`config.mk`:
```
export PLATFORM = ihp-sg13g2
export DESIGN_NAME = cmp_phase_sequencer
export DESIGN_NICKNAME = d
export VERILOG_FILES = /design/src/rtl/cmp_seq_pkg.sv /design/src/rtl/cmp_bit_packer.sv /design/src/rtl/cmp_phase_sequencer.sv
export SDC_FILE = /design/constraint.sdc
export NUM_CORES = 1
export LEC_CHECK = 0
export BUFFER_PORTS_ARGS = -buffer_cell sg13g2_buf_2
export CAP_MARGIN = 40
export CORE_ASPECT_RATIO = 0.75
export CORE_UTILIZATION = 40
export CTS_BUF_LIST = sg13g2_buf_4
export DETAILED_ROUTE_END_ITERATION = 8
export PLACE_DENSITY = 0.71
export SLEW_MARGIN = 20
export SYNTH_ARGS = -nofsm -noshare
export SYNTH_HDL_FRONTEND = slang
export SYNTH_SLANG_ARGS = --single-unit
```
`constraint.sdc`:
```
create_clock -name iCLK -period 3 [get_ports iCLK]
set_input_delay 0.3 -clock iCLK [delete_from_list [all_inputs] [get_ports iCLK]]
set_output_delay 0.3 -clock iCLK [all_outputs]
set_load 0.1 [all_outputs]
```
`src/rtl/cmp_seq_pkg.sv`:
```
// Shared constants for the comparator phase sequencer.
//   ST_*         : comparator state codes; the sequencer FSM encodes directly in them
//   PAD0..PAD2   : pad sub-phase indices
//   seq_state_e  : FSM state type built on the ST_* codes
//   total_bits() : number of comparator bits produced by one full run
package cmp_seq_pkg;

  localparam logic [2:0] ST_IDLE  = 3'b000;
  localparam logic [2:0] ST_PAD   = 3'b010;
  localparam logic [2:0] ST_L1    = 3'b011;
  localparam logic [2:0] ST_L2    = 3'b100;
  localparam logic [2:0] ST_L3    = 3'b101;
  localparam logic [2:0] ST_FLUSH = 3'b110;
  localparam logic [2:0] ST_DONE  = 3'b111;

  localparam logic [1:0] PAD0 = 2'd0;
  localparam logic [1:0] PAD1 = 2'd1;
  localparam logic [1:0] PAD2 = 2'd2;

  typedef enum logic [2:0] {
    StIdle  = ST_IDLE,
    StPad   = ST_PAD,
    StL1    = ST_L1,
    StL2    = ST_L2,
    StL3    = ST_L3,
    StFlush = ST_FLUSH,
    StDone  = ST_DONE
  } seq_state_e;

  function automatic int unsigned total_bits(input int unsigned pad_len,
                                             input int unsigned l1_len,
                                             input int unsigned l2_len,
                                             input int unsigned l3_len);
    return 3 * pad_len + l1_len + l2_len + l3_len;
  endfunction

endpackage

```
`src/rtl/cmp_bit_packer.sv`:
```
// LSB-first bit packer with a single registered valid/ready output stage.
//   clk, rst_n  : clock, asynchronous active-low reset
//   bit_en      : a comparator bit is valid this cycle (already qualified by the caller)
//   bit_data    : the comparator bit
//   flush       : emit a partial accumulator (acc_cnt > 0) as a zero-padded word
//   word        : packed output word
//   word_valid  : word holds valid data
//   word_ready  : downstream accepts word
//   acc_cnt     : bits currently held in the accumulator (feeds the accept rule)
module cmp_bit_packer #(
  parameter int unsigned OUT_W = 16,
  localparam int unsigned CNT_W = $clog2(OUT_W + 1)
) (
  input  logic             clk,
  input  logic             rst_n,
  input  logic             bit_en,
  input  logic             bit_data,
  input  logic             flush,
  output logic [OUT_W-1:0] word,
  output logic             word_valid,
  input  logic             word_ready,
  output logic [CNT_W-1:0] acc_cnt
);

  localparam int unsigned IDX_W = (OUT_W > 1) ? $clog2(OUT_W) : 1;

  logic [OUT_W-1:0] acc_q, acc_d;
  logic [CNT_W-1:0] cnt_q, cnt_d;
  logic [OUT_W-1:0] word_q, word_d;
  logic             valid_q, valid_d;
  logic             full;
  logic             out_free;
  logic             load;

  always_comb begin
    full     = (cnt_q == CNT_W'(OUT_W));
    out_free = !valid_q || word_ready;
    load     = out_free && (full || (flush && (cnt_q != '0)));

    acc_d   = acc_q;
    cnt_d   = cnt_q;
    word_d  = word_q;
    valid_d = valid_q;

    if (valid_q && word_ready) begin
      valid_d = 1'b0;
    end
    // Clearing the accumulator on load is what zero-fills the top of a partial word.
    if (load) begin
      word_d  = acc_q;
      valid_d = 1'b1;
      acc_d   = '0;
      cnt_d   = '0;
    end
    // Uses the post-load count so a bit landing with a load starts the next word.
    if (bit_en && (cnt_d != CNT_W'(OUT_W))) begin
      acc_d[cnt_d[IDX_W-1:0]] = bit_data;
      cnt_d = cnt_d + 1'b1;
    end
  end

  always_ff @(posedge clk or negedge rst_n) begin
    if (!rst_n) begin
      acc_q   <= '0;
      cnt_q   <= '0;
      word_q  <= '0;
      valid_q <= 1'b0;
    end else begin
      acc_q   <= acc_d;
      cnt_q   <= cnt_d;
      word_q  <= word_d;
      valid_q <= valid_d;
    end
  end

  assign word       = word_q;
  assign word_valid = valid_q;
  assign acc_cnt    = cnt_q;

endmodule

```
`src/rtl/cmp_phase_sequencer.sv`:
```
// Sequences the threshold comparator through one detection run (pad sub-phases 0..2,
// then L1/L2/L3), pulls samples from the upstream stream and packs the returned
// comparator bits into OUT_W-bit words for the downstream sink.
//   iCLK, iRSTn              : clock, asynchronous active-low reset
//   iSTART                   : start-of-run pulse, honoured only in IDLE
//   iSRC_VALID / oSRC_READY  : upstream sample handshake
//   oCMP_EN, oSTATE, oPAD    : comparator enable, state code and pad index
//   iCMP_DATA, iCMP_EN       : comparator result bit and its valid (one cycle after oCMP_EN)
//   oWORD, oWORD_VALID, iWORD_READY : packed output handshake
//   oBUSY, oDONE             : run in progress, end-of-run pulse
//   oHIT_CNT                 : count of '1' bits in the run (only with CMP_SEQ_HITCNT_EN)
// Optional feature macro: CMP_SEQ_HITCNT_EN adds the saturating hit counter.
module cmp_phase_sequencer
  import cmp_seq_pkg::*;
#(
  parameter int unsigned IL      = 10,
  parameter int unsigned PAD_LEN = 16,
  parameter int unsigned L1_LEN  = 64,
  parameter int unsigned L2_LEN  = 64,
  parameter int unsigned L3_LEN  = 32,
  parameter int unsigned OUT_W   = 16
) (
  input  logic             iCLK,
  input  logic             iRSTn,
  input  logic             iSTART,
  input  logic             iSRC_VALID,
  output logic             oSRC_READY,
  output logic             oCMP_EN,
  output logic [2:0]       oSTATE,
  output logic [1:0]       oPAD,
  input  logic             iCMP_DATA,
  input  logic             iCMP_EN,
  output logic [OUT_W-1:0] oWORD,
  output logic             oWORD_VALID,
  input  logic             iWORD_READY,
  output logic             oBUSY,
`ifdef CMP_SEQ_HITCNT_EN
  output logic [15:0]      oHIT_CNT,
`endif
  output logic             oDONE
);

  localparam int unsigned CNT_W   = $clog2(OUT_W + 1);
  localparam int unsigned MAX_A   = (PAD_LEN > L1_LEN) ? PAD_LEN : L1_LEN;
  localparam int unsigned MAX_B   = (L2_LEN > L3_LEN) ? L2_LEN : L3_LEN;
  localparam int unsigned MAX_LEN = (MAX_A > MAX_B) ? MAX_A : MAX_B;
  localparam int unsigned PH_W    = $clog2(MAX_LEN + 1);

  localparam logic [PH_W-1:0] PAD_LAST = PH_W'(PAD_LEN - 1);
  localparam logic [PH_W-1:0] L1_LAST  = PH_W'(L1_LEN - 1);
  localparam logic [PH_W-1:0] L2_LAST  = PH_W'(L2_LEN - 1);
  localparam logic [PH_W-1:0] L3_LAST  = PH_W'(L3_LEN - 1);

  // IL only documents the sample width expected of the paired comparator.
  if (IL == 0) begin : g_bad_il
    $error("IL must be non-zero");
  end
  if (PAD_LEN == 0 || L1_LEN == 0 || L2_LEN == 0 || L3_LEN == 0 || OUT_W < 2) begin : g_bad_len
    $error("phase lengths must be non-zero and OUT_W at least 2");
  end

  seq_state_e       state_q;
  logic [1:0]       pad_q;
  logic [PH_W-1:0]  ph_cnt_q;
  logic             busy_q;
  logic             done_q;
  logic             inflight_q;

  logic [CNT_W-1:0] acc_cnt;
  logic [CNT_W:0]   pending;
  logic             word_valid;
  logic             active;
  logic             src_ready;
  logic             cmp_en;
  logic             bit_en;
  logic             flush;
  logic             flush_done;
  logic [PH_W-1:0]  phase_last;
  logic             phase_end;

  always_comb begin
    unique case (state_q)
      StPad, StL1, StL2, StL3: active = 1'b1;
      default:                 active = 1'b0;
    endcase

    unique case (state_q)
      StL1:    phase_last = L1_LAST;
      StL2:    phase_last = L2_LAST;
      StL3:    phase_last = L3_LAST;
      default: phase_last = PAD_LAST;
    endcase

    // Bits already held plus the one still in the comparator must leave room for this one.
    pending    = {1'b0, acc_cnt} + {{CNT_W{1'b0}}, inflight_q};
    src_ready  = active && (pending < (CNT_W + 1)'(OUT_W));
    cmp_en     = src_ready && iSRC_VALID;
    phase_end  = cmp_en && (ph_cnt_q == phase_last);
    // A bit without a matching request is a protocol error and is dropped.
    bit_en     = iCMP_EN && inflight_q;
    flush      = (state_q == StFlush) && !inflight_q;
    flush_done = flush && (acc_cnt == '0) && (!word_valid || iWORD_READY);
  end

  always_ff @(posedge iCLK or negedge iRSTn) begin
    if (!iRSTn) begin
      inflight_q <= 1'b0;
    end else begin
      inflight_q <= cmp_en;
    end
  end

  always_ff @(posedge iCLK or negedge iRSTn) begin
    if (!iRSTn) begin
      state_q  <= StIdle;
      pad_q    <= PAD0;
      ph_cnt_q <= '0;
      busy_q   <= 1'b0;
      done_q   <= 1'b0;
    end else begin
      done_q <= 1'b0;
      unique case (state_q)
        StIdle: begin
          if (iSTART) begin
            state_q  <= StPad;
            pad_q    <= PAD0;
            ph_cnt_q <= '0;
            busy_q   <= 1'b1;
          end
        end
        StPad, StL1, StL2, StL3: begin
          if (phase_end) begin
            ph_cnt_q <= '0;
            case (state_q)
              StPad: begin
                if (pad_q == PAD2) begin
                  state_q <= StL1;
                  pad_q   <= PAD0;
                end else begin
                  pad_q <= pad_q + 1'b1;
                end
              end
              StL1:    state_q <= StL2;
              StL2:    state_q <= StL3;
              default: state_q <= StFlush;
            endcase
          end else if (cmp_en) begin
            ph_cnt_q <= ph_cnt_q + 1'b1;
          end
        end
        StFlush: begin
          if (flush_done) begin
            state_q <= StDone;
            done_q  <= 1'b1;
          end
        end
        StDone: begin
          state_q <= StIdle;
          busy_q  <= 1'b0;
        end
        default: state_q <= StIdle;
      endcase
    end
  end

  cmp_bit_packer #(
    .OUT_W(OUT_W)
  ) u_packer (
    .clk        (iCLK),
    .rst_n      (iRSTn),
    .bit_en     (bit_en),
    .bit_data   (iCMP_DATA),
    .flush      (flush),
    .word       (oWORD),
    .word_valid (word_valid),
    .word_ready (iWORD_READY),
    .acc_cnt    (acc_cnt)
  );

`ifdef CMP_SEQ_HITCNT_EN
  logic [15:0] hit_q;

  always_ff @(posedge iCLK or negedge iRSTn) begin
    if (!iRSTn) begin
      hit_q <= '0;
    end else if ((state_q == StIdle) && iSTART) begin
      hit_q <= '0;
    end else if (bit_en && iCMP_DATA && (hit_q != 16'hFFFF)) begin
      hit_q <= hit_q + 16'd1;
    end
  end

  assign oHIT_CNT = hit_q;
`endif

  assign oSRC_READY  = src_ready;
  assign oCMP_EN     = cmp_en;
  assign oSTATE      = state_q;
  assign oPAD        = pad_q;
  assign oWORD_VALID = word_valid;
  assign oBUSY       = busy_q;
  assign oDONE       = done_q;

endmodule

```
Word-level counts from Yosys, hierarchy flattened:

Index checks and enable logic that the tools add are counted.
W data, S select, Z words.

* register bits after elaboration: 53
* latch bits: 0
* memory bits (writable): 0
* memory bits (read-only): 0
* input port bits: 7
* output and inout bits: 26
* logic and storage cells: 91
* memories kept: 0

* add/subtract/negate cells: 4
* $mul: 0
* div/mod/pow operators: 0
* order comparisons: 3
* eq/ne operators: 16
* shift operators: 0
* multiplexer cells: 30
* bitwise logic cells: 0
* reductions and logical operators: 28

Operators by type and width (count)
* $mux W16: 2
* $mux W7: 3
* $pmux W3 S3: 2
* $bwmux W16: 1
* $pmux W7 S2: 1
* $eq A3 B3 Y1 const B: 4
* $logic_and A1 B1 Y1: 12
* $mux W3: 4
* $pmux W6 S2: 1
* $mux W5: 2
* $mux W2: 4
* $ne A2 B2 Y1 const B: 4
* $reduce_and A4 Y1: 2
* $add A7 B1 Y7 const B: 1
* $eq A7 B7 Y1: 1
* $mux W1: 7
* $add A5 B1 Y6: 1
* $eq A3 B2 Y1 const B: 2
* $lt A6 B5 Y1 const B: 1
* $ne A3 B3 Y1 const B: 2
* $reduce_bool A2 Y1: 3
* $add A5 B1 Y5 const B: 1
* $eq A5 B5 Y1 const B: 1
* $logic_not A5 Y1: 1
* other kinds (16): 18

Depth between registers and ports, before layout:

Gate-level depths: netlist of run 1.

* depth after elaboration: 12
* gate-level depth with buffers: 9
* depth with buffers taken out: 8

By module:

A second synthesis of run 1 with hierarchy kept.

* cells, all modules: 271
* area total of the unflattened synthesis: 4993.0 sq um

By module, submodules not included
* cmp_bit_packer: times used 1, cells each 161, area each 3325.7 sq um, seq. area each 1861.6 sq um
* cmp_phase_sequencer: times used 1, cells each 110, area each 1667.4 sq um, seq. area each 734.8 sq um

Worst setup path after synthesis of run 1:

OpenSTA, ideal clock, no wires.

* kind: register to register
* start: register state_q[1], in the netlist oSTATE[1]
* end: register ph_cnt_q[6]
* arrival time: 2.809 ns
* data required time: 2.881 ns
* setup slack: 0.072 ns
* stages on the path, launching flop included: 10
* cell sequence: dfrbpq_1 -> buf_4 -> nand2b_1 -> a221oi_1 -> nand2_2 -> inv_2 -> nand4_1 -> nor2_1 -> xnor2_1 -> nor2_1

* cells in the longest elaborated chain, start to end: 8

RTL lines
* start: declaration: line cmp_phase_sequencer.sv:62 `seq_state_e state_q;`
* start signal: assignment: line cmp_phase_sequencer.sv:115 `state_q <= StIdle;`
* start signal: assignment: line cmp_phase_sequencer.sv:125 `state_q <= StPad;`
* start signal: assignment: line cmp_phase_sequencer.sv:137 `state_q <= StL1;`
* $eq A3 B2 Y1 / $eq A3 B3 Y1 (equally long branches): line cmp_phase_sequencer.sv:82 `unique case (state_q)`
* $reduce_or A4 Y1 *: line cmp_phase_sequencer.sv:82
* $mux W1 *: line cmp_phase_sequencer.sv:82
* $logic_and A1 B1 Y1 *: line cmp_phase_sequencer.sv:96 `src_ready = active && (pending < (CNT_W + 1)'(OUT_W));`
* named net oSRC_READY: line cmp_phase_sequencer.sv:27 `output logic oSRC_READY,`
* $logic_and A1 B1 Y1 *: line cmp_phase_sequencer.sv:97 `cmp_en = src_ready && iSRC_VALID;`
* named net oCMP_EN: line cmp_phase_sequencer.sv:28 `output logic oCMP_EN,`
* $logic_and A1 B1 Y1: line cmp_phase_sequencer.sv:98 `phase_end = cmp_en && (ph_cnt_q == phase_last);`
* $ne A3 B3 Y1 (no line) / $mux W7 (equally long branches)
* $reduce_and A3 Y1 (no line) / $pmux W7 S2 (equally long branches)
* end signal: assignment: line cmp_phase_sequencer.sv:148 `ph_cnt_q <= ph_cnt_q + 1'b1;`
* end: declaration: line cmp_phase_sequencer.sv:64 `logic [PH_W-1:0] ph_cnt_q;`

The timed path passes the listed nets; every way through them passes the cells marked *.
A chain may end at the register's enable or synchronous reset.

Worst setup path in the final report of run 1:

* start: register u_packer.cnt_q[1], in the netlist u_packer.acc_cnt[1]
* end: output port oCMP_EN

* cells in the longest elaborated chain, start to end: 4

RTL lines
* start: declaration: line cmp_bit_packer.sv:28 `logic [CNT_W-1:0] cnt_q, cnt_d;`
* start signal: assignment: line cmp_bit_packer.sv:70 `cnt_q <= cnt_d;`
* $add A5 B1 Y6: line cmp_phase_sequencer.sv:95 `pending = {1'b0, acc_cnt} + {{CNT_W{1'b0}}, inflight_q};`
* $lt A6 B5 Y1: line cmp_phase_sequencer.sv:96
* $logic_and A1 B1 Y1: line cmp_phase_sequencer.sv:96
* $logic_and A1 B1 Y1: line cmp_phase_sequencer.sv:97
* end: declaration: line cmp_phase_sequencer.sv:28

Every way passes these cells.

==> results of run 1 <==
-- per-layer routing --
metal | track usage (%) | part of all wire, % | vias to the layer above
Metal5 | 0 | 0 | -
Metal4 | 0 | 1.1 | 0
Metal3 | 8.72 | 48 | 25
Metal2 | 12.8 | 51 | 853
Metal1 | - | - | 994
-- cell usage after synthesis, types with 3 or more instances --
master	n	area, sq um
nor2b_1	17	154
nand2_1	36	261
nand2b_1	4	36.3
nor2_1	16	116
or4_1	3	43.5
xnor2_1	5	72.6
inv_1	6	32.7
mux2_1	25	454
o21ai_1	21	191
or2_1	4	36.3
xor2_1	3	43.5
buf_4	4	58.1
a21oi_1	8	72.6
buf_2	4	36.3
dfrbpq_1	53	2600
buf_1	6	43.5
nand4_1	5	54.4
and2_1	7	63.5
nand3_1	9	81.6
-- power by group through the flow --
stage                     clock network [uW]  registers, uW  logic [uW]
final                                    261           1340         767
after global routing                     291           1360         825
after CTS                                266           1340         775
after detailed placement                   0           1360         769
after global placement                     0           1350         760
after floorplan                            0           1590         384
-- final timing paths --
check / from / to / slack (ns) / cells after the start
min in group iCLK: iSRC_VALID / ph_cnt_q[0]$_DFFE_PN0P_ / 0.29 / 3
max reg2reg: oSTATE[1]$_DFFE_PN0P_ / u_packer.word[4]$_DFFE_PN0P_ / 1.37 / 7
max: u_packer.acc_cnt[1]$_DFF_PN0_ / oCMP_EN / 1.30 / 6
max in group asynchronous: iRSTn / oPAD[0]$_DFFE_PN0P_ / 1.96 / 4
min reg2reg: u_packer.acc_q[5]$_DFF_PN0_ / u_packer.acc_q[5]$_DFF_PN0_ / 0.30 / 2
min: iRSTn / u_packer.acc_q[11]$_DFF_PN0_ / 0.29 / 1
-- final cells by class --
| class | count | area share [%] |
|---|---|---|
| Inverter | 7 | 0.785 |
| Clock inverter | 3 | 0.321 |
| Sequential cell | 53 | 51.1 |
| Multi-Input combinational cell | 177 | 36.6 |
| Clock buffer | 9 | 2.57 |
| Timing Repair Buffer | 53 | 8.70 |
-- through the flow --
stage          util (%)  area [sq um]
6_report           45.3          5090
4_1_cts            45.3          5090
2_1_floorplan         -          4630
5_1_grt            45.3          5090
3_3_place_gp       44.0          4940
3_5_place_dp       44.0          4940
-- worst max-delay path, cell delays in order, from the launching register on --
cell,delay [ns]
dfrbpq_1,0.20
buf_1,0.14
and4_1,0.11
a221oi_1,0.22
nand2_2,0.17
inv_2,0.09
buf_2,0.23
-- cell usage in the layout (no fill, tap or decap), drive strengths merged, types with 7 or more instances in the layout --
master	count
dfrbpq	53
nor2b	17
inv	10
buf	62
nor2	16
o21ai	21
mux2	25
nand3	9
a21oi	8
nand2	37
and2	7
-- flip-flops by register name (all words and copies together) (netlist names) --
name,cells
oDONE,1
u_packer.word_valid,1
oSTATE,3
inflight_q,1
oPAD,2
u_packer.acc_cnt,5
oBUSY,1
ph_cnt_q,7
u_packer.acc_q,16
u_packer.word,16
-- cells by family after synthesis --
group,count (synthesis),share of synthesized area (%)
mux,25,9.79
simple gates,110,20.8
buf+inv,21,3.84
flops,53,56.0
compound gates,34,7.01
xor+xnor,8,2.51
==> out/metrics.csv, run 1 <==
metric;value;unit
Tot Pwr;2370;uW
sequential fraction of the synthesis area;56.0;%
initial cell density of the core;41.2;%
RSZ-0062 raised after global routing;false;
Longest Clk Path Bufs;2;
DRC;0;
min cycle time layout;1.70;ns
Seq cells post-synth;53;
status;completed;
final setup fails;0;
vias per inst;6.20;
dpl ws;1.29;ns
Min-Delay Path Class;primary input to async pin;
max-cap violation count;0;
Yosys cell types;30;
Die Width;159;microns
Internal;1620;uW
Overall Global Routing Usage;5.23;%
grt ovf;0;
dpl hpwl;5790;microns
Clk Latency, worst-skew pair;0.24;ns
Die Y;128;microns
area of the multi-input gates;0.00186;sq mm
DR vias;1872;
clock sinks;53;
max-fanout violation count;0;
Resized cells post-CTS;0;
Final TNS setup;0;ns
CP required;2.70;ns
largest net degree at the start of global routing;9;
fillers;665;
Clk pin slew, worst setup/hold paths;0.05;ns
max frequency;587;MHz
Routed Metal4 length;85;microns
critical path type;flop to primary output;
Mapped Cells;251;
net count after synthesis;258;
number of port buffers;32;
Total Die Area;0.0204;sq mm
Avg Cell Area, Syn;18.5;sq um
CTS tree;built;
Reg power frac;56.6;%
Metal2 WL;3800;microns
Max Slew Vio Count;0;
Relative slew margins;88.9;%
Setup Fix Bufs, Post-CTS;0;
FF/Latch Area;0.00260;sq mm
crit share post-route;56.8;%
GP Congestion;0.467;
final hold violation count;0;
Detail Route Antenna Nets;0;
clk root buf;buf_4;
I/O pin total;33;
antenna diode count;0;
P_sw;747;uW
Mapped Area;0.00463;sq mm
critical path arrival;1.40;ns
FP Rows;24;
ratio of cells with drive above 1 in the final layout;14.6;%
slew of the pin with the lowest slew margin;0.279;ns
worst hold slack;0.292;ns
First-pass DRT Iterations;4;
routed wire length per instance;24.6;microns
clk_skew;0.00549;ns
initial antenna violation count;0;
Routed WL;7430;microns
first-pass GRT wire length;12200;microns
Ys Warns;1;
leakage dissipation;0.409;uW
clock power share;11.0;%
switching share of power;31.5;%
Layout Cells excl Fill;302;
routed wire length on Metal3;3540;microns
Comb pwr share;32.4;%
startpoint types;flop;
CORE AREA;0.0112;sq mm
vias in the first global route;2025;
Power Density;466;mW/mm^2
CTS H-tree depth;3;
DRT iter0 DRCs;98;
dpl cells;290;
Worst setup EP type;primary output;
nets;308;
hold buffer count at cts;0;
area grow syn2layout;9.75;%
tap cells;0;
main flop type after synthesis;dfrbpq_1;
critical path fanouts, max;8;
cts bufs inserted;9;
Peak supply drop;0.00432;V
setup slack after layout;1.30;ns
No activity file was read; power rests on OpenSTA's default activity.
==> run 2, diff against run 1 <==
==> constraint.sdc (replaced) <==
create_clock -name iCLK -period 1.8 [get_ports iCLK]
set_input_delay 0.18 -clock iCLK [delete_from_list [all_inputs] [get_ports iCLK]]
set_output_delay 0.18 -clock iCLK [all_outputs]
set_load 0.1 [all_outputs]
==> out/metrics.csv, run 2 (synthesis gave the netlist of run 1 again) <==
metric;value;unit;change
Longest Clk Path Bufs;2;;unchanged
Internal;2720;uW;+68%
setup slack, reg-to-reg;0.30;ns;-1.07 ns
dpl ws;0.322;ns;-0.972 ns
clk root buf;buf_4;;
Resized cells post-CTS;0;;unchanged
First-pass DRT Iterations;4;;unchanged
Final TNS setup;0;ns;unchanged
slew of the pin with the lowest slew margin;0.299;ns;+0.0197 ns
clk_skew;0.00914;ns;+0.00365 ns
antenna diode count;0;;unchanged
routed wire length on Metal3;3510;microns;-0.73%
critical path arrival;1.34;ns;-0.06 ns
initial antenna violation count;0;;unchanged
hold buffer count at cts;0;;unchanged
leakage dissipation;0.402;uW;-1.6%
Setup Fix Bufs, Post-CTS;0;;unchanged
Tot Pwr;3980;uW;+68%
critical path type;flop to primary output;;
CORE AREA;0.0112;sq mm;unchanged
CTS H-tree depth;3;;unchanged
Metal2 WL;3720;microns;-2.2%
vias per inst;5.89;;-4.9%
cts bufs inserted;9;;unchanged
min cycle time layout;1.52;ns;
vias in the first global route;1974;;-2.5%
max-cap violation count;0;;unchanged
grt ovf;0;;unchanged
leading cell type in the layout, fill and taps excluded;dfrbpq_1;;
Comb pwr share;32.7;%;+0.3 points
number of port buffers;32;;unchanged
Reg power frac;56.1;%;-0.5 points
design area;0.00517;sq mm;+1.7%
Power Density;769;mW/mm^2;+65%
Overall Global Routing Usage;5.13;%;-0.098 points
Clk Latency, worst-skew pair;0.23;ns;about the same
ratio of cells with drive above 1 in the final layout;15.7;%;+1.1 points
DR vias;1839;;-1.8%
Routed Metal4 length;165;microns;+94%
P_sw;1260;uW;+68%
dpl hpwl;5740;microns;-1.0%
critical path fanouts, max;8;;unchanged
Area after DPL;0.00501;sq mm;+1.4%
RSZ-0062 raised after global routing;false;;
nets;314;;+1.9%
Die Width;159;microns;unchanged
Min-Delay Path Class;primary input to async pin;;
Die Y;128;microns;unchanged
switching share of power;31.6;%;+0.058 points
setup slack after layout;0.279;ns;-1.02 ns
Total Die Area;0.0204;sq mm;unchanged
routed wire length per instance;23.7;microns;-3.6%
CP required;1.62;ns;-1.08 ns
largest net degree at the start of global routing;9;;unchanged
Max Slew Vio Count;0;;unchanged
max frequency;657;MHz;
final setup fails;0;;unchanged
status;completed;;
startpoint types;flop;;
commonest cells after routing, fill and taps aside;dfrbpq_1 (51), nand2_1 (34), buf_2 (32), buf_1 (27), mux2_1 (25);;
worst hold slack;0.174;ns;-0.118 ns
Clk pin slew, worst setup/hold paths;0.05;ns;about the same
Routed WL;7400;microns;-0.42%
final hold violation count;0;;unchanged
max-fanout violation count;0;;unchanged
DRC;0;;unchanged
GP Congestion;0.468;;+0.39%
crit share post-route;84.5;%;
first-pass GRT wire length;11900;microns;-2.7%
DRT iter0 DRCs;91;;-7.1%
Relative slew margins;88.1;%;-0.79 points
CTS tree;built;;
Detail Route Antenna Nets;0;;unchanged
initial cell density of the core;41.2;%;unchanged
Worst setup EP type;primary output;;
area grow syn2layout;11.7;%;
Peak supply drop;0.00801;V;+85%
clock power share;11.2;%;+0.2 points
clock sinks;53;;unchanged
I/O pin total;33;;unchanged
FP Rows;24;;unchanged
tap cells;0;;unchanged
==> run 2: cell count changes in the layout (fill, tap and decap cells not counted), sizes merged <==
cell  before  now
inv       10   14
buf       62   68
==> run 2: worst paths after layout <==
path / startpoint / endpoint / depth (start not counted)
worst min-delay path: iRSTn / ph_cnt_q[5]$_DFFE_PN0P_ / 1
min in group iCLK: iSRC_VALID / inflight_q$_DFF_PN0_ / 3
worst max register to register: u_packer.acc_cnt[2]$_DFF_PN0_ / oPAD[1]$_DFFE_PN0P_ / 6
worst min register to register: u_packer.acc_q[15]$_DFF_PN0_ / u_packer.acc_q[15]$_DFF_PN0_ / 2
max in group asynchronous: iRSTn / u_packer.word[4]$_DFFE_PN0P_ / 3
worst max-delay path: u_packer.acc_cnt[2]$_DFF_PN0_ / oCMP_EN / 5
==> run 2: critical path, stage by stage, from the launching register on <==
cell and delay [ns]:
dfrbpq_1 0.24, and4_1 0.12, a221oi_1 0.25, nand2_2 0.22, inv_8 0.06, buf_2 0.22
==> run 2: metal layers <==
layer | vias to the layer above | track usage [%] | share of wire (%)
Metal5 | - | 0 | 0
Metal4 | 0 | 0.116 | 2.2
Metal3 | 14 | 8.89 | 48
Metal2 | 818 | 12.0 | 50
Metal1 | 1007 | - | -
==> run 2: per-stage QoR <==
step,cells,util (%)
CTS,312,46.1
floorplan,251,-
detailed placement,296,44.6
finish,312,46.1
global route,312,46.1
global placement,296,44.6
==> run 2: area by class of cell <==
type,instances,area (sq um)
fill,668,6060
sequential,53,2600
multi-input combinational,177,1870
timing repair buffer,59,486
clock buffer,9,131
inverter,7,50.8
clock inverter,7,38.1
==> run 2: power by group through the flow <==
stage	Sequential (uW)	Clock, uW	Combinational [uW]
after floorplan	2650	0	647
after global placement	2250	0	1290
after detailed placement	2260	0	1300
after CTS	2230	465	1310
after global routing	2260	504	1390
final	2230	447	1300
